===== src/rtl/uart_pkg.sv =====
// Shared UART types and constants: rx FSM states, stop-bit encoding, frame sizing.
// Used by both the receive and transmit paths.
package uart_pkg;

    localparam int UART_DATA_BITS  = 8;
    localparam int UART_OVERSAMPLE = 16;
    localparam int RX_WORD_W       = 9;

    typedef enum logic [2:0] {
        RX_IDLE,
        RX_START,
        RX_DATA,
        RX_PARITY,
        RX_STOP
    } rx_state_e;

    typedef enum logic [1:0] {
        STOP_1  = 2'b00,
        STOP_2  = 2'b01,
        STOP_3  = 2'b10,
        STOP_3B = 2'b11
    } stop_sel_e;

    function automatic logic [1:0] stop_count(input stop_sel_e sbit);
        case (sbit)
            STOP_1:  stop_count = 2'd1;
            STOP_2:  stop_count = 2'd2;
            default: stop_count = 2'd3;
        endcase
    endfunction

endpackage


===== src/rtl/uart_baud_gen.sv =====
// Fractional 16x baud tick: accumulator adds freq each clk and wraps at limit, ticking on wrap.
// Tick is registered (one clk after the wrapping sum); limit of zero freezes the accumulator.
module uart_baud_gen (
    input  logic        clk,
    input  logic        reset,
    input  logic [11:0] freq_i,
    input  logic [15:0] limit_i,
    output logic        tick_o
);

    logic [15:0] acc_q, acc_d;
    logic        tick_q, tick_d;
    logic [16:0] sum;
    logic [16:0] wrapped;

    always_comb begin
        sum     = {1'b0, acc_q} + {5'b0, freq_i};
        wrapped = sum - {1'b0, limit_i};
        acc_d   = acc_q;
        tick_d  = 1'b0;
        if (limit_i != 16'd0) begin
            if (sum >= {1'b0, limit_i}) begin
                acc_d  = wrapped[15:0];
                tick_d = 1'b1;
            end else begin
                acc_d = sum[15:0];
            end
        end
    end

    always_ff @(posedge clk or posedge reset) begin
        if (reset) begin
            acc_q  <= '0;
            tick_q <= 1'b0;
        end else begin
            acc_q  <= acc_d;
            tick_q <= tick_d;
        end
    end

    assign tick_o = tick_q;

endmodule


===== src/rtl/uart_rx_core.sv =====
// UART receiver: synchronizer, 16x oversampling FSM, {err,data} word out one clk after last stop sample.
// No backpressure: a word arriving while the FIFO is full is dropped and flagged as overrun.
module uart_rx_core import uart_pkg::*; #(
    parameter int DATA_BITS   = UART_DATA_BITS,
    parameter int OVERSAMPLE  = UART_OVERSAMPLE,
    parameter int SYNC_STAGES = 2
) (
    input  logic             clk,
    input  logic             reset,
    input  logic             rxd,
    input  logic             cr_pbit,
    input  logic             cr_ptype,
    input  logic [1:0]       cr_sbit,
    input  logic [11:0]      cr_baud_freq,
    input  logic [15:0]      cr_baud_limit,
    input  logic             fifo_rx_full,
    output logic             rx_wr,
    output logic [DATA_BITS:0] rx_wdata,
    output logic             stat_parity_err,
    output logic             stat_frame_err,
    output logic             stat_overrun,
    output logic             rx_busy
);

    localparam int SW = $clog2(OVERSAMPLE);
    localparam int BW = $clog2(DATA_BITS);
    localparam logic [SW-1:0] S_MID  = SW'(OVERSAMPLE/2 - 1);
    localparam logic [SW-1:0] S_LAST = SW'(OVERSAMPLE - 1);
    localparam logic [BW-1:0] B_LAST = BW'(DATA_BITS - 1);

    logic                   tick;
    logic [SYNC_STAGES-1:0] sync_q;
    logic                   rxs;

    rx_state_e              state_q;
    logic [SW-1:0]          s_q;
    logic [BW-1:0]          b_q;
    logic [1:0]             k_q;
    logic [DATA_BITS-1:0]   data_q;
    logic                   pbit_q, ptype_q;
    logic [1:0]             nstop_q;
    logic                   perr_q, ferr_q;
    logic                   armed_q;
    logic                   rx_wr_q, perr_pulse_q, ferr_pulse_q, ovr_pulse_q;
    logic [DATA_BITS:0]     rx_wdata_q;
    logic                   ferr_final;

    uart_baud_gen u_baud (
        .clk     (clk),
        .reset   (reset),
        .freq_i  (cr_baud_freq),
        .limit_i (cr_baud_limit),
        .tick_o  (tick)
    );

    always_ff @(posedge clk or posedge reset) begin
        if (reset) sync_q <= '1;
        else       sync_q <= {sync_q[SYNC_STAGES-2:0], rxd};
    end

    assign rxs        = sync_q[SYNC_STAGES-1];
    assign ferr_final = ferr_q | ~rxs;

    always_ff @(posedge clk or posedge reset) begin
        if (reset) begin
            state_q      <= RX_IDLE;
            s_q          <= '0;
            b_q          <= '0;
            k_q          <= '0;
            data_q       <= '0;
            pbit_q       <= 1'b0;
            ptype_q      <= 1'b0;
            nstop_q      <= 2'd1;
            perr_q       <= 1'b0;
            ferr_q       <= 1'b0;
            armed_q      <= 1'b0;
            rx_wr_q      <= 1'b0;
            rx_wdata_q   <= '0;
            perr_pulse_q <= 1'b0;
            ferr_pulse_q <= 1'b0;
            ovr_pulse_q  <= 1'b0;
        end else begin
            rx_wr_q      <= 1'b0;
            perr_pulse_q <= 1'b0;
            ferr_pulse_q <= 1'b0;
            ovr_pulse_q  <= 1'b0;
            case (state_q)
                RX_IDLE: begin
                    // After a break the line must return high before a new start is accepted.
                    if (!rxs && armed_q) begin
                        pbit_q  <= cr_pbit;
                        ptype_q <= cr_ptype;
                        nstop_q <= stop_count(stop_sel_e'(cr_sbit));
                        perr_q  <= 1'b0;
                        ferr_q  <= 1'b0;
                        s_q     <= '0;
                        state_q <= RX_START;
                    end else if (rxs) begin
                        armed_q <= 1'b1;
                    end
                end
                RX_START: if (tick) begin
                    if (s_q == S_MID) begin
                        if (rxs) begin
                            state_q <= RX_IDLE;
                        end else begin
                            s_q     <= '0;
                            b_q     <= '0;
                            state_q <= RX_DATA;
                        end
                    end else begin
                        s_q <= s_q + 1'b1;
                    end
                end
                RX_DATA: if (tick) begin
                    if (s_q == S_LAST) begin
                        s_q         <= '0;
                        data_q[b_q] <= rxs;
                        b_q         <= b_q + 1'b1;
                        if (b_q == B_LAST) begin
                            k_q     <= '0;
                            state_q <= pbit_q ? RX_PARITY : RX_STOP;
                        end
                    end else begin
                        s_q <= s_q + 1'b1;
                    end
                end
                RX_PARITY: if (tick) begin
                    if (s_q == S_LAST) begin
                        s_q     <= '0;
                        perr_q  <= ((^data_q) ^ rxs) != ptype_q;
                        state_q <= RX_STOP;
                    end else begin
                        s_q <= s_q + 1'b1;
                    end
                end
                RX_STOP: if (tick) begin
                    if (s_q == S_LAST) begin
                        s_q    <= '0;
                        k_q    <= k_q + 1'b1;
                        ferr_q <= ferr_final;
                        if (k_q == nstop_q - 2'd1) begin
                            state_q      <= RX_IDLE;
                            armed_q      <= rxs;
                            rx_wr_q      <= !fifo_rx_full;
                            ovr_pulse_q  <= fifo_rx_full;
                            perr_pulse_q <= perr_q;
                            ferr_pulse_q <= ferr_final;
                            if (!fifo_rx_full) rx_wdata_q <= {perr_q | ferr_final, data_q};
                        end
                    end else begin
                        s_q <= s_q + 1'b1;
                    end
                end
                default: state_q <= RX_IDLE;
            endcase
        end
    end

    assign rx_wr           = rx_wr_q;
    assign rx_wdata        = rx_wdata_q;
    assign stat_parity_err = perr_pulse_q;
    assign stat_frame_err  = ferr_pulse_q;
    assign stat_overrun    = ovr_pulse_q;
    assign rx_busy         = (state_q != RX_IDLE);

endmodule


===== config.mk =====
export PLATFORM = asap7
export DESIGN_NAME = uart_rx_core
export DESIGN_NICKNAME = d
export VERILOG_FILES = /design/src/rtl/uart_pkg.sv /design/src/rtl/uart_baud_gen.sv /design/src/rtl/uart_rx_core.sv
export SDC_FILE = /design/constraint.sdc
export NUM_CORES = 1
export LEC_CHECK = 0
export ABC_AREA = 0
export BUFFER_PORTS_ARGS = -buffer_cell BUFx2_ASAP7_75t_R
export CORE_MARGIN = 1.2
export CORE_UTILIZATION = 60
export CORNER = BC
export DETAILED_ROUTE_END_ITERATION = 7
export PLACE_DENSITY = 0.81
export SETUP_SLACK_MARGIN = 5.0
export SYNTH_ARGS = -nofsm -noshare
export SYNTH_HDL_FRONTEND = slang
export SYNTH_HIERARCHICAL = 1
export SYNTH_MINIMUM_KEEP_SIZE = 0
export SYNTH_SLANG_ARGS = --single-unit
export TNS_END_PERCENT = 20

===== constraint.sdc =====
# times in ps, capacitances in fF
create_clock -name clk -period 650 [get_ports clk]
set_input_delay 130 -clock clk [delete_from_list [all_inputs] [get_ports clk]]
set_output_delay 130 -clock clk [all_outputs]
set_load 5 [all_outputs]

===== asap7_excerpts/config.mk =====
# Some lines of asap7/config.mk
# The design's config.mk overrides what is set with ?=.
export DONT_USE_CELLS          = *x1p*_ASAP7* *xp*_ASAP7*
export DONT_USE_CELLS          += SDF* ICG*
export IO_PLACER_H             ?= M4
export IO_PLACER_V             ?= M5
export MIN_ROUTING_LAYER       ?= M2
export MIN_CLK_ROUTING_LAYER   ?= M4
export MAX_ROUTING_LAYER       ?= M7

===== asap7_excerpts/tech.lef =====
# Some lines of asap7/lef/asap7_tech_1x_201209.lef
LAYER M1
  TYPE ROUTING ;
  DIRECTION VERTICAL ;
  PITCH 0.036 ;
  WIDTH 0.018 ;
END M1
LAYER M2
  TYPE ROUTING ;
  DIRECTION HORIZONTAL ;
  WIDTH 0.018 ;
  PITCH 0.045 0.036 ;
END M2
LAYER M3
  TYPE ROUTING ;
  DIRECTION VERTICAL ;
  PITCH 0.036 ;
  WIDTH 0.018 ;
END M3
LAYER M4
  TYPE ROUTING ;
  DIRECTION HORIZONTAL ;
  PITCH 0.048 ;
  WIDTH 0.024 ;
END M4
LAYER M5
  TYPE ROUTING ;
  DIRECTION VERTICAL ;
  PITCH 0.048 ;
  WIDTH 0.024 ;
END M5
LAYER M6
  TYPE ROUTING ;
  DIRECTION HORIZONTAL ;
  PITCH 0.064 ;
  WIDTH 0.032 ;
END M6
LAYER M7
  TYPE ROUTING ;
  DIRECTION VERTICAL ;
  PITCH 0.064 ;
  WIDTH 0.032 ;
  TYPE ROUTING ;
  DIRECTION VERTICAL ;
END M7
# Some lines of asap7/lef/asap7sc7p5t_28_R_1x_220121a.lef
SITE asap7sc7p5t
  CLASS CORE ;
  SIZE 0.054 BY 0.270 ;
END asap7sc7p5t

===== asap7_excerpts/setRC.tcl =====
# Some lines of asap7/setRC.tcl
# Resistance in kohm and capacitance in fF, per um of wire. Final timing uses extracted values instead.
set_layer_rc -layer M2 -resistance 4.62311E-02 -capacitance 1.84542E-01
set_layer_rc -layer M3 -resistance 3.63251E-02 -capacitance 1.53955E-01
set_layer_rc -layer M4 -resistance 2.03083E-02 -capacitance 1.89434E-01
set_layer_rc -layer M5 -resistance 1.93005E-02 -capacitance 1.71593E-01
set_layer_rc -layer M6 -resistance 1.18619E-02 -capacitance 1.76146E-01
set_layer_rc -layer M7 -resistance 1.25311E-02 -capacitance 1.47030E-01
set_wire_rc -signal -resistance 3.23151E-02 -capacitance 1.73323E-01
set_wire_rc -clock -resistance 5.13971E-02 -capacitance 1.44549E-01

===== asap7_excerpts/cells.lib =====
/* Excerpt of the cell library that the flow read, with its values unchanged. It holds, for a
   selection of cell families, the type with the most total area after synthesis (run 1). It also
   covers part of the worst setup path after synthesis (run 1). Some of that path's arcs have their
   delay table, with only the index points near the path's slews and loads. Where several tables fit
   an arc's edges, the slowest sets its delay; tables that set no delay on this path are left out.
   Units and nominal conditions, the same in each file, are given once. Other cells, attributes and
   tables are omitted. */
/* asap7/lib/NLDM/asap7sc7p5t_AO_RVT_FF_nldm_211120.lib.gz */
library (asap7sc7p5t_AO_RVT_FF_nldm_211120) {
  delay_model : table_lookup;
  capacitive_load_unit (1,ff);
  leakage_power_unit : "1pW";
  time_unit : "1ps";
  voltage_unit : "1V";
  nom_temperature : 0;
  nom_voltage : 0.77;
  operating_conditions (PVT_0P77V_0C) {
    process : 1;
    temperature : 0;
    voltage : 0.77;
  }
  lu_table_template (delay_template_7x7_x1) {
    variable_1 : input_net_transition;
    variable_2 : total_output_net_capacitance;
  }
  cell (AO211x2_ASAP7_75t_R) {
    area : 0.23328;
    pin (Y) {
      direction : output;
      function : "(A1 * A2) + (B) + (C)";
      timing () {
        related_pin : "A2";
        timing_sense : positive_unate;
        timing_type : combinational;
        cell_rise (delay_template_7x7_x1) {
          index_1 ("10, 20");
          index_2 ("1.44, 2.88, 5.76");
          values ( \
            "21.2066, 23.9385, 28.5103", \
            "23.1081, 25.8262, 30.3513" \
          );
        }
      }
    }
    pin (A1) {
      direction : input;
      capacitance : 0.99904;
      rise_capacitance : 0.983469;
      fall_capacitance : 0.99904;
    }
    pin (A2) {
      direction : input;
      capacitance : 0.946684;
      rise_capacitance : 0.937693;
      fall_capacitance : 0.946684;
    }
    pin (B) {
      direction : input;
      capacitance : 0.903784;
      rise_capacitance : 0.888468;
      fall_capacitance : 0.903784;
    }
    pin (C) {
      direction : input;
      capacitance : 0.944065;
      rise_capacitance : 0.944065;
      fall_capacitance : 0.942056;
    }
  }
}
/* asap7/lib/NLDM/asap7sc7p5t_INVBUF_RVT_FF_nldm_220122.lib.gz */
library (asap7sc7p5t_INVBUF_RVT_FF_nldm_211120) {
  lu_table_template (delay_template_7x7_x1) {
    variable_1 : input_net_transition;
    variable_2 : total_output_net_capacitance;
  }
  cell (BUFx6f_ASAP7_75t_R) {
    area : 0.1458;
    pin (Y) {
      direction : output;
      function : "A";
      timing () {
        related_pin : "A";
        timing_sense : positive_unate;
        timing_type : combinational;
        cell_fall (delay_template_7x7_x1) {
          index_1 ("20, 40");
          index_2 ("5.76, 11.52, 23.04");
          values ( \
            "18.0847, 20.795, 25.6444", \
            "22.59, 25.426, 30.38" \
          );
        }
      }
    }
    pin (A) {
      direction : input;
      capacitance : 1.33316;
      rise_capacitance : 1.33316;
      fall_capacitance : 1.32962;
    }
  }
  cell (INVx1_ASAP7_75t_R) {
    area : 0.04374;
    leakage_power () {
      value : 32.6162;
    }
    pin (Y) {
      direction : output;
      function : "!A";
      timing () {
        related_pin : "A";
        timing_sense : negative_unate;
        timing_type : combinational;
        cell_fall (delay_template_7x7_x1) {
          index_1 ("10, 20, 40");
          index_2 ("0.72, 1.44, 2.88, 5.76");
          values ( \
            "5.91043, 7.93671, 11.3697, 17.9746", \
            "7.4414, 10.1602, 14.3589, 21.2492", \
            "9.35102, 13.0167, 18.6943, 27.2499" \
          );
        }
      }
    }
    pin (A) {
      direction : input;
      capacitance : 0.683716;
      rise_capacitance : 0.683678;
      fall_capacitance : 0.683716;
    }
  }
}
/* asap7/lib/NLDM/asap7sc7p5t_SIMPLE_RVT_FF_nldm_211120.lib.gz */
library (asap7sc7p5t_SIMPLE_RVT_FF_nldm_250407) {
  lu_table_template (delay_template_7x7) {
    variable_1 : input_net_transition;
    variable_2 : total_output_net_capacitance;
  }
  cell (AND2x2_ASAP7_75t_R) {
    area : 0.08748;
    cell_leakage_power : 91.3895;
    leakage_power () {
      value : 91.3895;
    }
    pin (Y) {
      direction : output;
      function : "(A * B)";
    }
    pin (A) {
      direction : input;
      capacitance : 0.565527;
      rise_capacitance : 0.565527;
      fall_capacitance : 0.554236;
    }
    pin (B) {
      direction : input;
      capacitance : 0.577011;
      rise_capacitance : 0.576139;
      fall_capacitance : 0.577011;
    }
  }
  cell (FAx1_ASAP7_75t_R) {
    area : 0.20412;
    pin (CON) {
      direction : output;
      function : "(!A * !B) + (!A * !CI) + (!B * !CI)";
      timing () {
        related_pin : "CI";
        timing_sense : negative_unate;
        timing_type : combinational;
        when : "(!A * B)";
        cell_rise (delay_template_7x7) {
          index_1 ("10, 20, 40");
          index_2 ("2.88, 5.76, 11.52");
          values ( \
            "26.4331, 41.4159, 71.1427", \
            "29.5052, 44.5427, 74.3594", \
            "35.8551, 50.8996, 80.7694" \
          );
        }
      }
    }
    pin (SN) {
      direction : output;
      function : "(A * B * !CI) + (A * !B * CI) + (!A * B * CI) + (!A * !B * !CI)";
    }
    pin (A) {
      direction : input;
      capacitance : 2.04328;
      rise_capacitance : 2.04328;
      fall_capacitance : 2.0414;
    }
    pin (B) {
      direction : input;
      capacitance : 2.24198;
      rise_capacitance : 2.23871;
      fall_capacitance : 2.24198;
    }
    pin (CI) {
      direction : input;
      capacitance : 1.65129;
      rise_capacitance : 1.64904;
      fall_capacitance : 1.65129;
    }
  }
  cell (NAND2x1_ASAP7_75t_R) {
    area : 0.08748;
    cell_leakage_power : 73.0228;
    leakage_power () {
      value : 73.0228;
    }
    pin (Y) {
      direction : output;
      function : "(!A) + (!B)";
    }
    pin (A) {
      direction : input;
      capacitance : 1.07898;
      rise_capacitance : 1.07898;
      fall_capacitance : 1.04531;
    }
    pin (B) {
      direction : input;
      capacitance : 1.08055;
      rise_capacitance : 1.07894;
      fall_capacitance : 1.08055;
    }
  }
  cell (NAND3x1_ASAP7_75t_R) {
    area : 0.16038;
    pin (Y) {
      direction : output;
      function : "(!A) + (!B) + (!C)";
      timing () {
        related_pin : "B";
        timing_sense : negative_unate;
        timing_type : combinational;
        cell_rise (delay_template_7x7) {
          index_1 ("10, 20, 40");
          index_2 ("0.72, 1.44, 2.88");
          values ( \
            "10.8462, 12.8956, 16.8746", \
            "13.9325, 16.2046, 20.2144", \
            "18.5257, 21.4435, 26.4983" \
          );
        }
      }
    }
    pin (A) {
      direction : input;
      capacitance : 1.42068;
      rise_capacitance : 1.41627;
      fall_capacitance : 1.42068;
    }
    pin (B) {
      direction : input;
      capacitance : 1.38196;
      rise_capacitance : 1.38196;
      fall_capacitance : 1.33708;
    }
    pin (C) {
      direction : input;
      capacitance : 1.33341;
      rise_capacitance : 1.33341;
      fall_capacitance : 1.28371;
    }
  }
  cell (XNOR2x2_ASAP7_75t_R) {
    area : 0.16038;
    cell_leakage_power : 154.365;
    leakage_power () {
      value : 154.365;
    }
    pin (Y) {
      direction : output;
      function : "(A * B) + (!A * !B)";
    }
    pin (A) {
      direction : input;
      capacitance : 1.08224;
      rise_capacitance : 1.07583;
      fall_capacitance : 1.08224;
    }
    pin (B) {
      direction : input;
      capacitance : 1.01434;
      rise_capacitance : 1.01434;
      fall_capacitance : 0.918217;
    }
  }
}
/* asap7/lib/NLDM/asap7sc7p5t_SEQ_RVT_FF_nldm_220123.lib */
library (asap7sc7p5t_SEQ_RVT_FF_nldm_220123) {
  cell (DFFASRHQNx1_ASAP7_75t_R) {
    area : 0.37908;
    leakage_power () {
      value : 190.671;
    }
    pin (QN) {
      direction : output;
      function : "IQN";
    }
    pin (CLK) {
      direction : input;
      capacitance : 0.503152;
      rise_capacitance : 0.503152;
      fall_capacitance : 0.502958;
    }
    pin (D) {
      direction : input;
      capacitance : 0.623429;
      rise_capacitance : 0.623429;
      fall_capacitance : 0.620511;
    }
    pin (RESETN) {
      direction : input;
      capacitance : 0.802909;
      rise_capacitance : 0.802909;
      fall_capacitance : 0.800303;
    }
    pin (SETN) {
      direction : input;
      capacitance : 1.16446;
      rise_capacitance : 1.16211;
      fall_capacitance : 1.16446;
    }
    ff (IQN,IQNN) {
      clear : "!SETN";
      clocked_on : "CLK";
      next_state : "!D";
      preset : "!RESETN";
    }
  }
}

-- After elaboration in Yosys (flattened, before gate mapping)
Cells that the tools add are included.
- flip-flop bits (word level): 59
- input bits: 36
- output and inout port bits: 14
- word-level logic and storage cells: 153
- add/sub/neg operators: 6
- order comparisons: 3
- eq/ne operators: 26
- mux-type cells: 69
- bitwise logic cells: 5
- reduce and logical (&&, ||, !) cells: 25
- operators by type and width (kind ; number):
    2-to-1 mux 3 bit ; 17
    2-to-1 mux 1 bit ; 29
    2-to-1 mux 4 bit ; 6
    inequality test 2 bit (second input constant) ; 10
    AND reduction 6 bit ; 3
    adder 16 x 12 -> 17 bit ; 1
    greater-or-equal comparator 17 x 16 -> 1 bit ; 1
    2-to-1 mux 16 bit ; 1
    nonzero test 16 bit ; 1
    subtractor 16 bit ; 1
    case mux 3 bit (5 select lines) ; 1
    2-to-1 mux 2 bit ; 6
    case mux 4 bit (3 select lines) ; 1
    AND reduction 11 bit ; 1
    inequality test 2 x 1 -> 1 bit (second input constant) ; 5
    AND reduction 5 bit ; 2
    bitwise mux 8 bit ; 1
    case mux 2 bit (2 select lines) ; 2
    AND reduction 4 bit ; 2
    nonzero test 2 bit ; 4
    parity 8 bit ; 1
    equality test 3 x 2 -> 1 bit (second input constant) ; 2
    equality test 3 bit (second input constant) ; 2
    case mux 1 bit (2 select lines) ; 3
    26 further kinds ; 31

-- Depth between registers and ports, before layout
Gate-level depths: netlist (run 1).
- word-level depth: 6
- mapped depth: 18
- depth with buffers taken out: 16

-- Modules after synthesis
Netlist (run 1), hierarchy kept.
- modules (own cells, without submodules) (module ; instances ; cells an instance ; area each (sq um) ; seq. area each (sq um)):
    uart_baud_gen ; 1 ; 400 ; 49.995 ; 6.444
    uart_rx_core ; 1 ; 252 ; 35.196 ; 15.921

-- Least setup slack after synthesis (run 1)
No wires, ideal clock.
- path type: input port to flip-flop
- start point: in cr_baud_freq[0]
- end point: reg u_baud.acc_q[10]
- setup time: 15.4 ps
- data arrival time: 518.7 ps
- required time: 634.6 ps
- setup slack: 115.9 ps
- stages: 16
- path buffers: 3
- path through: BUFx2 > AND2x2 > FAx1 > FAx1 > INVx1 > FAx1 > MAJx2 > AO211x2 > AO31x2 > AND3x1 > AO221x1 > BUFx6f > OAI21x1 > BUFx6f > OR5x1 > NAND3x1
- word-level cells in the longest chain between the ends: 3
- elaborated cells between the ends (all ways): 4
- those cells by class: add/sub (2); order compare (1); mux (1)
- ends and longest elaborated chain (element ; line ; source):
    start, declared ; uart_rx_core.sv:14 ; input logic [11:0] cr_baud_freq,
    adder 16 x 12 -> 17 bit (*) ; uart_baud_gen.sv:17 ; sum = {1'b0, acc_q} + {5'b0, freq_i};
    subtractor 16 bit or greater-or-equal comparator 17 x 16 -> 1 bit (tied branches) ; uart_baud_gen.sv:18, uart_baud_gen.sv:22 ;
    2-to-1 mux 16 bit (*) ; uart_baud_gen.sv:22 ; if (sum >= {1'b0, limit_i}) begin
    end signal, assigned ; uart_baud_gen.sv:33 ; acc_q <= '0;
    end signal, assigned ; uart_baud_gen.sv:36 ; acc_q <= acc_d;
    end, declared ; uart_baud_gen.sv:11 ; logic [15:0] acc_q, acc_d;
Every way passes the cells marked *; elsewhere a longest branch is shown, timed or not.
A chain may end at the register's enable or synchronous reset.

-- Final worst setup path (run 1)
- start point: in cr_baud_freq[0]
- end point: reg u_baud.acc_q[0]
The elaborated chain is that of the path after synthesis.

-- Cells and area after synthesis (run 1), for the excerpt's cell types
- instances and area (library cell ; number ; total area (sq um)):
    DFFASRHQNx1 ; 59 ; 22.366
    XNOR2x2 ; 39 ; 6.255
    AND2x2 ; 50 ; 4.374
    NAND2x1 ; 41 ; 3.587
    INVx1 ; 78 ; 3.412
    AO211x2 ; 8 ; 1.866
    FAx1 ; 5 ; 1.021
    NAND3x1 ; 5 ; 0.802
    BUFx6f ; 5 ; 0.729
    types not in the excerpt (43) ; 362 ; 40.780
    all cells ; 652 ; 85.191

-- Slew, load and delay along the worst setup path after synthesis (run 1)
No wires, ideal clock.
- path type: input port to flip-flop
- arrival at the input port: 130.0 ps
- arc by arc (library cell ; pins ; edge in and out ; input slew (ps) ; load capacitance (fF) ; arc delay (ps)):
    BUFx2 ; A -> Y ; rise -> rise ; 0.0 ; 6.85 ; 19.2
    AND2x2 ; B -> Y ; rise -> rise ; 23.1 ; 1.65 ; 19.6
    FAx1 ; CI -> SN ; rise -> fall ; 9.4 ; 4.33 ; 72.7
    FAx1 ; B -> CON ; fall -> rise ; 65.0 ; 0.68 ; 28.7
    INVx1 ; A -> Y ; rise -> fall ; 36.3 ; 1.65 ; 13.3
    FAx1 ; CI -> CON ; fall -> rise ; 16.3 ; 2.89 ; 28.4
    MAJx2 ; B -> Y ; rise -> rise ; 48.2 ; 2.96 ; 30.9
    AO211x2 ; A2 -> Y ; rise -> rise ; 14.4 ; 2.99 ; 24.9
    AO31x2 ; A1 -> Y ; rise -> rise ; 14.3 ; 0.61 ; 16.4
    AND3x1 ; B -> Y ; rise -> rise ; 7.4 ; 2.17 ; 22.1
    AO221x1 ; B2 -> Y ; rise -> rise ; 17.4 ; 1.33 ; 21.2
    BUFx6f ; A -> Y ; rise -> rise ; 13.2 ; 5.18 ; 14.9
    OAI21x1 ; A1 -> Y ; rise -> fall ; 8.7 ; 3.23 ; 11.7
    BUFx6f ; A -> Y ; fall -> fall ; 20.1 ; 8.05 ; 19.2
    OR5x1 ; C -> Y ; fall -> fall ; 10.6 ; 1.34 ; 33.5
    NAND3x1 ; B -> Y ; fall -> rise ; 14.9 ; 0.62 ; 12.1
- data arrival time: 518.7 ps
- required time: 634.6 ps
- setup slack: 115.9 ps

==> metrics.txt, run 1 <==
final setup fails=0; register area=between 20 and 25 sq um; H-tree Lvls=3; total setup buffers inserted after CTS=0; run status=finished, final reports clean; 1st-pass router iterations=4; DR iter-0 viols=110; vias in the first global route=slightly below 6000; WL/cell=2.03 microns; Synth area leader=DFFASRHQNx1; Area contributors post-synth=DFFASRHQNx1, XNOR2x2, AND2x2, NAND2x1, INVx1; Initial Util=62.0%; DR vias=around 6300; Worst slew margin=53.7%; Setup TNS=0 ps; cts hold-fix bufs=0; P_sw=0.000626 W; proportion of layout cells with a drive suffix above 1=37.6%; P_leak=53.6 nW; Int Power=0.000779 W; most used cell, CP=FAx1; port bufs=49; critical path's slowest cell=FAx1; core box area=137 sq um; synth cell count leaders=INVx1, DFFASRHQNx1, AND2x2, NAND2x1, XNOR2x2; CTS root buf=BUFx4; hpwl dp=1.34 mm; final worst-path cycle share=81.3%; largest net degree at the start of global routing=42; startpoint types=input port; CTS tree=done; vias per cell=7.54; Boundary Pins=50; Core Rows=43; Longest Clk Path Bufs=2; Syn Inst Count=around 650; crit path max fanout=17; Worst-Skew Late Latency=47 ps; pwr/cell area=15100 mW/mm^2; # clock sinks=59; hold slack final=between 20 and 30 ps; Primary FF master, synth=DFFASRHQNx1; register area share after synthesis=between 20% and 30%; Clk pin slew, worst setup/hold paths=15 ps; Die H=14.3 microns; drt total wl=1.70 mm; WL M2=557 microns; crit-path cells=BUFx2 > AND2x2 > FAx1 > FAx1 > INVx1 > FAx1 > MAJx2 > AO211x2 > AO31x2 > AND3x1 > AO221x1 > OA21x2 > OR3x1 > AND5x1; crit path capture type=flip-flop; post_cts resized=0; Syn Area/Cell=0.131 sq um; die area=205 sq um; Netlist cell types=52; Fmax=1890 MHz; Synth Cell Area=roughly 85 sq um; Synth top area share=26.3%; slowest stage delay, CP=76 ps; Slew Limit Fails=0; ANT nets after route=0; number of synthesized register bits=59; area of the multi-input gates=56.4 sq um; M4 wire length=134 microns; asr flop ratio synth=100%; Critical Path RT=682 ps; YS warnings=33; Tot GR Track Use=about 10%; nets=784; Max-cap violations=0; Final min period=528 ps; Layout area overhead=9.58%; total gr overflow=0; Combinational Power Share=76.0%; final hold violations=0; die width=approximately 14 microns; Residual DRC=0; n_diodes=0; global-route wire length before repair=2.75 mm; filler cell count=around 760; Switching Fraction=44.6%; M3 routed WL=959 microns; worst hold path class=reg -> reg; R2R Setup Slk=148 ps; Placer Congestion=0.571; Reg power frac=14.5%; Slew @ Worst Pin=about 150 ps; CP arrival=roughly 560 ps; part of the power in the clock network=9.5%; RSZ-0062 raised after global routing=false; Max VDD drop=5.26 mV; WS Path Type=in -> reg; final setup skew=2.83 ps; CTS buffer count=9; top-count cell post-synth=INVx1
==> worst paths after layout <==
check | endpoint | cells after the start | from
worst max-delay path | u_baud/acc_q[0] | 14 | cr_baud_freq[0]
worst min-delay path | sync_q[1] | 1 | sync_q[0]
worst max register to register | u_baud/acc_q[0] | 14 | u_baud/acc_q[0]
worst min register to register | sync_q[1] | 1 | sync_q[0]
max in group asynchronous | nstop_q[0] | 3 | reset
min in group asynchronous | sync_q[0] | 2 | reset
==> cells in the final DEF (no fill, tap or decap), drive strengths merged, types with 5 or more instances in the layout <==
cell type and instances:
AND4 19, OAI21 17, INV 84, NAND2 43
XNOR2 43, AND2 50, NOR2 21, OR3 25
AO21 35, OA31 8, FA 5, AOI211 5
AO211 8, NAND3 5, AND5 5, OR2 16
AO221 11, DFFASRHQN 59, AO31 6, AO32 8
OA211 17, XOR2 11, AND3 29, OR4 12
BUF 64, MAJ 10, AOI21 18, OA21 32
TIEHI 59
==> cells by family (layout without fill, tap and decap cells) <==
| kind of cell | Yosys count | after routing | share of synthesized area, % |
|---|---|---|---|
| compound gates | 184 | 184 | 28.1 |
| xor+xnor | 54 | 54 | 10.3 |
| fa+ha+maj | 15 | 15 | 2.74 |
| buf+inv | 109 | 148 | 7.39 |
| flops | 59 | 59 | 26.3 |
| other cells | 2 | 59 | 0.103 |
| simple gates | 229 | 229 | 25.2 |
==> metrics by stage <==
step	cell area [sq um]	cells	util, %	setup WS (ps)	total power (W)
3_5_place_dp	91.2	818	66.5	76.6	0.00127
4_1_cts	93.4	834	68.0	125	0.00140
5_1_grt	93.4	834	68.0	112	0.00145
3_3_place_gp	91.2	818	66.5	86.1	0.00125
2_1_floorplan	87.7	709	-	116	0.00121
6_report	93.4	834	68.0	122	0.00141
==> registers in the layout, summed over array words and instances (netlist names), 2 cells and up <==
signal and count:
nstop_q 2, s_q 4, k_q 2, u_baud/acc_q 16, rx_wdata 9, data_q 8, b_q 3, sync_q 2
state_q 3
==> worst max-delay path, delay by kind of cell <==
| family | cells | cell delay [ps] |
|---|---|---|
| AOI/OAI and AO/OA | 4 | 121 |
| adders and majority gates | 4 | 175 |
| buffers and inverters | 2 | 35 |
| and+or+nand+nor | 4 | 93 |
==> power by group through the flow <==
stage | clock network, W | registers (W) | logic (W)
floorplan | 0 | 0.000195 | 0.00101
global placement | 0 | 0.000205 | 0.00104
detailed placement | 0 | 0.000206 | 0.00106
CTS | 0.000133 | 0.000204 | 0.00106
global route | 0.000137 | 0.000207 | 0.00110
finish | 0.000133 | 0.000204 | 0.00107
==> routing by layer <==
| layer | vias to the layer above | global-route usage (%) |
|---|---|---|
| M1 | 2403 | - |
| M2 | 3463 | 20.2 |
| M3 | 375 | 23.2 |
| M4 | 49 | 2.34 |
| M5 | 2 | 2.70 |
| M6 | 0 | 0 |
| M7 | - | 0 |
==> final cells by class <==
type	instances	share of cell area, %
tap	86	2.69
sequential	59	24.0
tie	59	2.76
timing repair buffer	50	3.92
clock buffer	14	2.11
multi-input combinational	482	60.5
inverter	82	3.95
clock inverter	2	0.156
Power figures use the tool's default switching activity.
==> inputs of run 2 (changes only) <==
--- a/config.mk
+++ b/config.mk
@@ -5,13 +5,13 @@
 export SDC_FILE = /design/constraint.sdc
 export NUM_CORES = 1
 export LEC_CHECK = 0
-export ABC_AREA = 0
+export ABC_AREA = 1
 export BUFFER_PORTS_ARGS = -buffer_cell BUFx2_ASAP7_75t_R
 export CORE_MARGIN = 1.2
-export CORE_UTILIZATION = 60
+export CORE_UTILIZATION = 56
 export CORNER = BC
 export DETAILED_ROUTE_END_ITERATION = 7
-export PLACE_DENSITY = 0.81
+export PLACE_DENSITY = 0.79
 export SETUP_SLACK_MARGIN = 5.0
 export SYNTH_ARGS = -nofsm -noshare
 export SYNTH_HDL_FRONTEND = slang
==> constraint.sdc (replaced) <==
# times in ps, capacitances in fF
create_clock -name clk -period 420 [get_ports clk]
set_input_delay 84 -clock clk [delete_from_list [all_inputs] [get_ports clk]]
set_output_delay 84 -clock clk [all_outputs]
set_load 5 [all_outputs]
==> run 2 against run 1 <==
Clock-buffer cell count fell by 3. Register-to-register slack got worse by 130 ps. Non-clock buffer count rose by 100.
==> metrics.txt, run 2 <==
Max-cap violations=0; # clock sinks=59; Layout area overhead=18.1%; complex-gate fraction of the synthesized area=25.8%; Setup WS pre-CTS=-32.1 ps; DR iter-0 viols=83; most frequent cells in the layout=INVx1, NAND2x1, NOR2x1; Tot GR Track Use=between 10% and 20%; WL M2=763 microns; Final min period=399 ps; Boundary Pins=50; CTS buffer count=9; pwr/cell area=24500 mW/mm^2; worst hold start=sync_q[0]; Top reg by flops=u_baud/acc_q; Buf/Inv on CP=4; worst r2r dst=u_baud/acc_q[10]; Critical Path End=u_baud/acc_q[10]; WL/cell=1.74 microns; number of flip-flops in the largest register=16; global-route wire length before repair=3.40 mm; Area contributors post-synth=DFFASRHQNx1, NAND2x1, OAI21x1, NOR2x1, AOI21x1; vias per cell=6.50; n_diodes=0; WS Path Type=in -> reg; port bufs=49; Initial Util=57.5%; M3 routed WL=1.09 mm; hpwl dp=1.82 mm; crit path max fanout=9; Syn Area/Cell=0.117 sq um; Clk pin slew, worst setup/hold paths=16 ps; largest net degree at the start of global routing=28; proportion of layout cells with a drive suffix above 1=26.6%; final setup fails=0; crit path capture type=flip-flop; Worst slew margin=between 40 and 50%; H-tree Lvls=3; nets=1128; hold slack final=29.8 ps; number of synthesized register bits=59; worst hold path class=reg -> reg; final hold violations=0; Max VDD drop=5.30 mV; Placer Congestion=0.634; Synth Cell Area=103 sq um; Slew Limit Fails=0; crit-path cells=BUFx2 > INVx8 > NOR2x2 > FAx1 > NOR2x2 > NAND2x2 > AOI21x1 > NAND2x2 > AOI21x1 > FAx1 > BUFx3 > NOR2x1 > NAND2x1 > NOR3x1 > NAND3x1 > NOR2x1 > NAND3x1 > NOR3x1 > NAND2x1 > OAI21x1 > NOR2x2 > BUFx6f > OAI21x1 > OAI21x1; CP arrival=431 ps; asr flop ratio synth=100%; vias in the first global route=7314; die area=254 sq um; slowest stage delay, CP=approximately 30 ps; cts hold-fix bufs=0; DR vias=around 7700; xor/xnor share of the synthesized area=7.49%; post-synthesis adder-cell area fraction=1.50%; largest family of logic cells by synthesized area=simple AND/OR/NAND/NOR gates; Crit path depth=24; final setup skew=approximately 3.3 ps; total gr overflow=0; Slew @ Worst Pin=around 170 ps; top-count cell post-synth=INVx1; PnR Total Power=0.00297 W; run status=finished, final reports clean; CTS root buf=BUFx4; Residual DRC=0; FF-to-FF path depth=22; ANT nets after route=0; Syn Inst Count=880; Synth top area share=21.8%; core box area=179 sq um; 1st-pass router iterations=2; Netlist cell types=39; delay-heaviest family, CP=simple AND/OR/NAND/NOR gates; startpoint types=input port; M4 wire length=around 170 microns; Primary FF master, synth=DFFASRHQNx1; Critical Path RT=~450 ps; drt total wl=2.07 mm; P_leak=70.6 nW; Longest Clk Path Bufs=2; register area share after synthesis=between 20 and 25%; YS warnings=33; CTS tree=done; synth cell count leaders=INVx1, NAND2x1, NOR2x1, OAI21x1, AOI21x1; R2R Setup Slk=21 ps; final worst-path cycle share=95.1%; Die H=15.9 microns; Worst-Skew Late Latency=47 ps; Synth area leader=DFFASRHQNx1; critical path's slowest cell=FAx1; simple-gate share of the synthesized area=35.5%; die width=between 15 and 20 microns; fin worst setup slack=20.7 ps; RSZ-0062 raised after global routing=false; commonest non-fill, non-tap cell in the layout=INVx1; worst r2r src=u_baud/acc_q[4]; worst setup path startpoint=cr_baud_freq[0]; Core Rows=49; Fmax=2500 MHz
## run 2: layout make-up
class / count / area, sq um
Clock inverter: 5 / 0.394
Clock buffer: 11 / 1.39
Fill cell: 973 / 57.3
Tie cell: 59 / 2.58
Timing Repair Buffer: 150 / 12.6
Sequential cell: 59 / 22.4
Multi-Input combinational cell: 659 / 72.2
Inverter: 149 / 6.82
Tap cell: 98 / 2.86
## run 2: through the flow
stage	std cells	util (%)	instance area, sq um	setup TNS (ps)
detailed placement	1170	66.7	119	-477
global route	1190	67.9	121	0
CTS	1186	67.7	121	0
global placement	1170	66.7	119	-343
floorplan	937	-	105	-1288
finish	1190	67.9	121	0
## run 2: logic make-up after synthesis
logic type                 count (synthesis)
xor gates and xnor gates                  48
DFF                                       59
adders and majority gates                  9
buffers and inverters                    160
AOI/OAI and AO/OA                        232
and+or+nand+nor                          370
other                                      2
## run 2: how the worst min path moves through the flow
stage	end	cells after the start
3_3_place_gp	sync_q[1]	1
5_1_grt	sync_q[1]	1
6_report	sync_q[1]	1
4_1_cts	sync_q[1]	1
3_5_place_dp	sync_q[1]	1
2_1_floorplan	sync_q[1]	1
## run 2: power breakdown
| group | switching, W | total (W) | internal, W |
|---|---|---|---|
| logic | 0.00144 | 0.00245 | 0.00101 |
| registers | 0.0000766 | 0.000348 | 0.000271 |
| clock network | 0.0000878 | 0.000177 | 0.0000896 |
## run 2: timing repair
item | 4_1_cts | 5_1_grt
setup buffers | 0 | 4
gates resized for setup | 0 | 1
endpoints found under the setup margin | 0 | 16
## run 2: metal layers
metal  share of wire (%)  track usage, %  up-vias
M5                   2.3            1.93        0
M7                     0               0        -
M6                     0               0        0
M1                     -               -     3137
M4                   8.1            2.37       39
M3                    53            22.8      334
M2                    37            23.1     4229
==> inputs of run 3 (changes only) <==
--- a/config.mk
+++ b/config.mk
@@ -7,11 +7,12 @@
 export LEC_CHECK = 0
 export ABC_AREA = 1
 export BUFFER_PORTS_ARGS = -buffer_cell BUFx2_ASAP7_75t_R
-export CORE_MARGIN = 1.2
-export CORE_UTILIZATION = 56
+export CORE_MARGIN = 1
+export CORE_UTILIZATION = 45
 export CORNER = BC
 export DETAILED_ROUTE_END_ITERATION = 7
-export PLACE_DENSITY = 0.79
+export MAX_ROUTING_LAYER = M5
+export PLACE_DENSITY = 0.66
 export SETUP_SLACK_MARGIN = 5.0
 export SYNTH_ARGS = -nofsm -noshare
 export SYNTH_HDL_FRONTEND = slang
==> run 3 against run 2 <==
Clock-buffer cell count increased by 1. Critical path depth did not move. Final cell count is 2.2% higher. Largest power group unchanged.
==> metrics.txt, run 3 (same netlist as run 2, synthesis figures left out) <==
CTS buffer count=9; pwr/cell area=24600 mW/mm^2; DR vias=7619; Clk pin slew, worst setup/hold paths=approximately 18 ps; global-route wire length before repair=3.48 mm; Setup WS pre-CTS=-30.4 ps; Tot GR Track Use=11.8%; Layout area overhead=19.9%; Most Crowded Layer GR=M2; Core Rows=between 50 and 60; PnR Total Power=0.00304 W; M4 GRT Util=1.80%; CP arrival=between 400 and 500 ps; Slew @ Worst Pin=119 ps; CTS root buf=BUFx4; final setup skew=around 3.5 ps; M4 wire length=123 microns; die area=293 sq um; worst r2r dst=u_baud/acc_q[10]; largest net degree at the start of global routing=20; ANT nets after route=0; Worst-Skew Late Latency=48 ps; crit path capture type=flip-flop; hpwl dp=1.88 mm; Initial Util=45.9%; n_diodes=0; R2R Setup Slk=25 ps; worst r2r src=u_baud/acc_q[0]; slowest stage delay, CP=29 ps; Max-cap violations=0; Min-Delay Path Depth=1; utilization after layout=roughly 55%; Critical Path RT=approximately 450 ps; final worst-path cycle share=94.3%; M2 Use GR=21.2%; # clock sinks=59; DR iter-0 viols=98; core box area=~220 sq um; Slew Limit Fails=0; nets=1142; Top reg by flops=u_baud/acc_q; die width=17.1 microns; worst hold start=sync_q[0]; Max VDD drop=between 6 and 7 mV; fin worst setup slack=24.1 ps; crit path max fanout=8; WS Path Type=in -> reg; Placer Congestion=0.647; vias per cell=6.27; run status=finished, final reports clean; CTS tree=done; RSZ-0062 raised after global routing=false; FF-to-FF path depth=22; number of flip-flops in the largest register=16; critical path's slowest cell=FAx1; Worst slew margin=62.7%; hold endpoint=sync_q[1]; port bufs=between 40 and 50; P_leak=72.0 nW; WL M2=around 880 microns; Fmax=2530 MHz; Residual DRC=0; H-tree Lvls=3; Boundary Pins=50; final hold violations=0; placed cell areas=between 100 and 150 sq um; crit-path cells=BUFx2 > INVx8 > NOR2x2 > FAx1 > NOR2x2 > NAND2x2 > AOI21x1 > NAND2x2 > AOI21x1 > FAx1 > BUFx3 > NOR2x1 > NAND2x1 > NOR3x1 > NAND3x1 > NOR2x1 > NAND3x1 > NOR3x1 > NAND2x1 > OAI21x1 > NOR2x2 > BUFx6f > OAI21x1 > OAI21x1; WL/cell=1.76 microns; commonest non-fill, non-tap cell in the layout=INVx1; Die H=17.1 microns; Longest Clk Path Bufs=2; vias in the first global route=7302; final instance area=123 sq um; hold slack final=slightly below 30 ps; most frequent cells in the layout=INVx1, NAND2x1, NOR2x1; startpoint types=input port; worst hold path class=reg -> reg; proportion of layout cells with a drive suffix above 1=roughly 28%; final setup fails=0; Final min period=between 300 and 400 ps; M3 routed WL=1.11 mm; grt M3 use=19.4%; 1st-pass router iterations=3; drt total wl=2.14 mm; cts hold-fix bufs=0; total gr overflow=0
run 3: metrics by stage:
| stage | std cells | setup TNS [ps] |
|---|---|---|
| floorplan | 937 | -1288 |
| global placement | 1194 | -376 |
| detailed placement | 1194 | -458 |
| CTS | 1210 | 0 |
| global route | 1216 | 0 |
| finish | 1216 | 0 |
run 3: what timing repair did:
item,CTS,global route
resized for setup,0,1
setup buffers,0,6
endpoints found under the setup margin,0,16
run 3: how the worst max path moves through the flow:
stage	from	endpoint	slack, ps
after global placement	cr_baud_freq[0]	u_baud/acc_q[1]	-26
after detailed placement	cr_baud_freq[0]	u_baud/acc_q[10]	-30
after CTS	u_baud/acc_q[1]	u_baud/acc_q[10]	14
final	cr_baud_freq[0]	u_baud/acc_q[10]	24
after floorplan	cr_baud_freq[0]	u_baud/acc_q[10]	-84
after global routing	u_baud/acc_q[0]	u_baud/acc_q[10]	8
run 3: cell type report:
cell class,count,area (sq um)
Fill cell,1291,101
Multi-Input combinational cell,659,72.2
Sequential cell,59,22.4
Timing Repair Buffer,164,14.0
Inverter,149,6.82
Tap cell,110,3.21
Tie cell,59,2.58
Clock buffer,12,1.62
Clock inverter,4,0.335
run 3: critical path: cells and delay by family:
family | cells | cell delay [ps]
buffers and inverters | 4 | 60
AND/OR/NAND/NOR | 13 | 161
adder cells (fa/ha/maj) | 2 | 58
AO/OA/AOI/OAI | 5 | 59
run 3: layer usage:
layer / up-vias / part of all wire, %
M5: 0 / 1.4
M2: 4151 / 41
M3: 263 / 52
M4: 40 / 5.7
M7: - / 0
M1: 3165 / -
M6: 0 / 0
run 3: power breakdown:
| group | leakage (nW) | total, W | switching, W | internal (W) |
|---|---|---|---|---|
| clock network | 1.61 | 0.000193 | 0.0000885 | 0.000105 |
| registers | 6.71 | 0.000341 | 0.0000695 | 0.000271 |
| logic | 63.7 | 0.00250 | 0.00145 | 0.00105 |
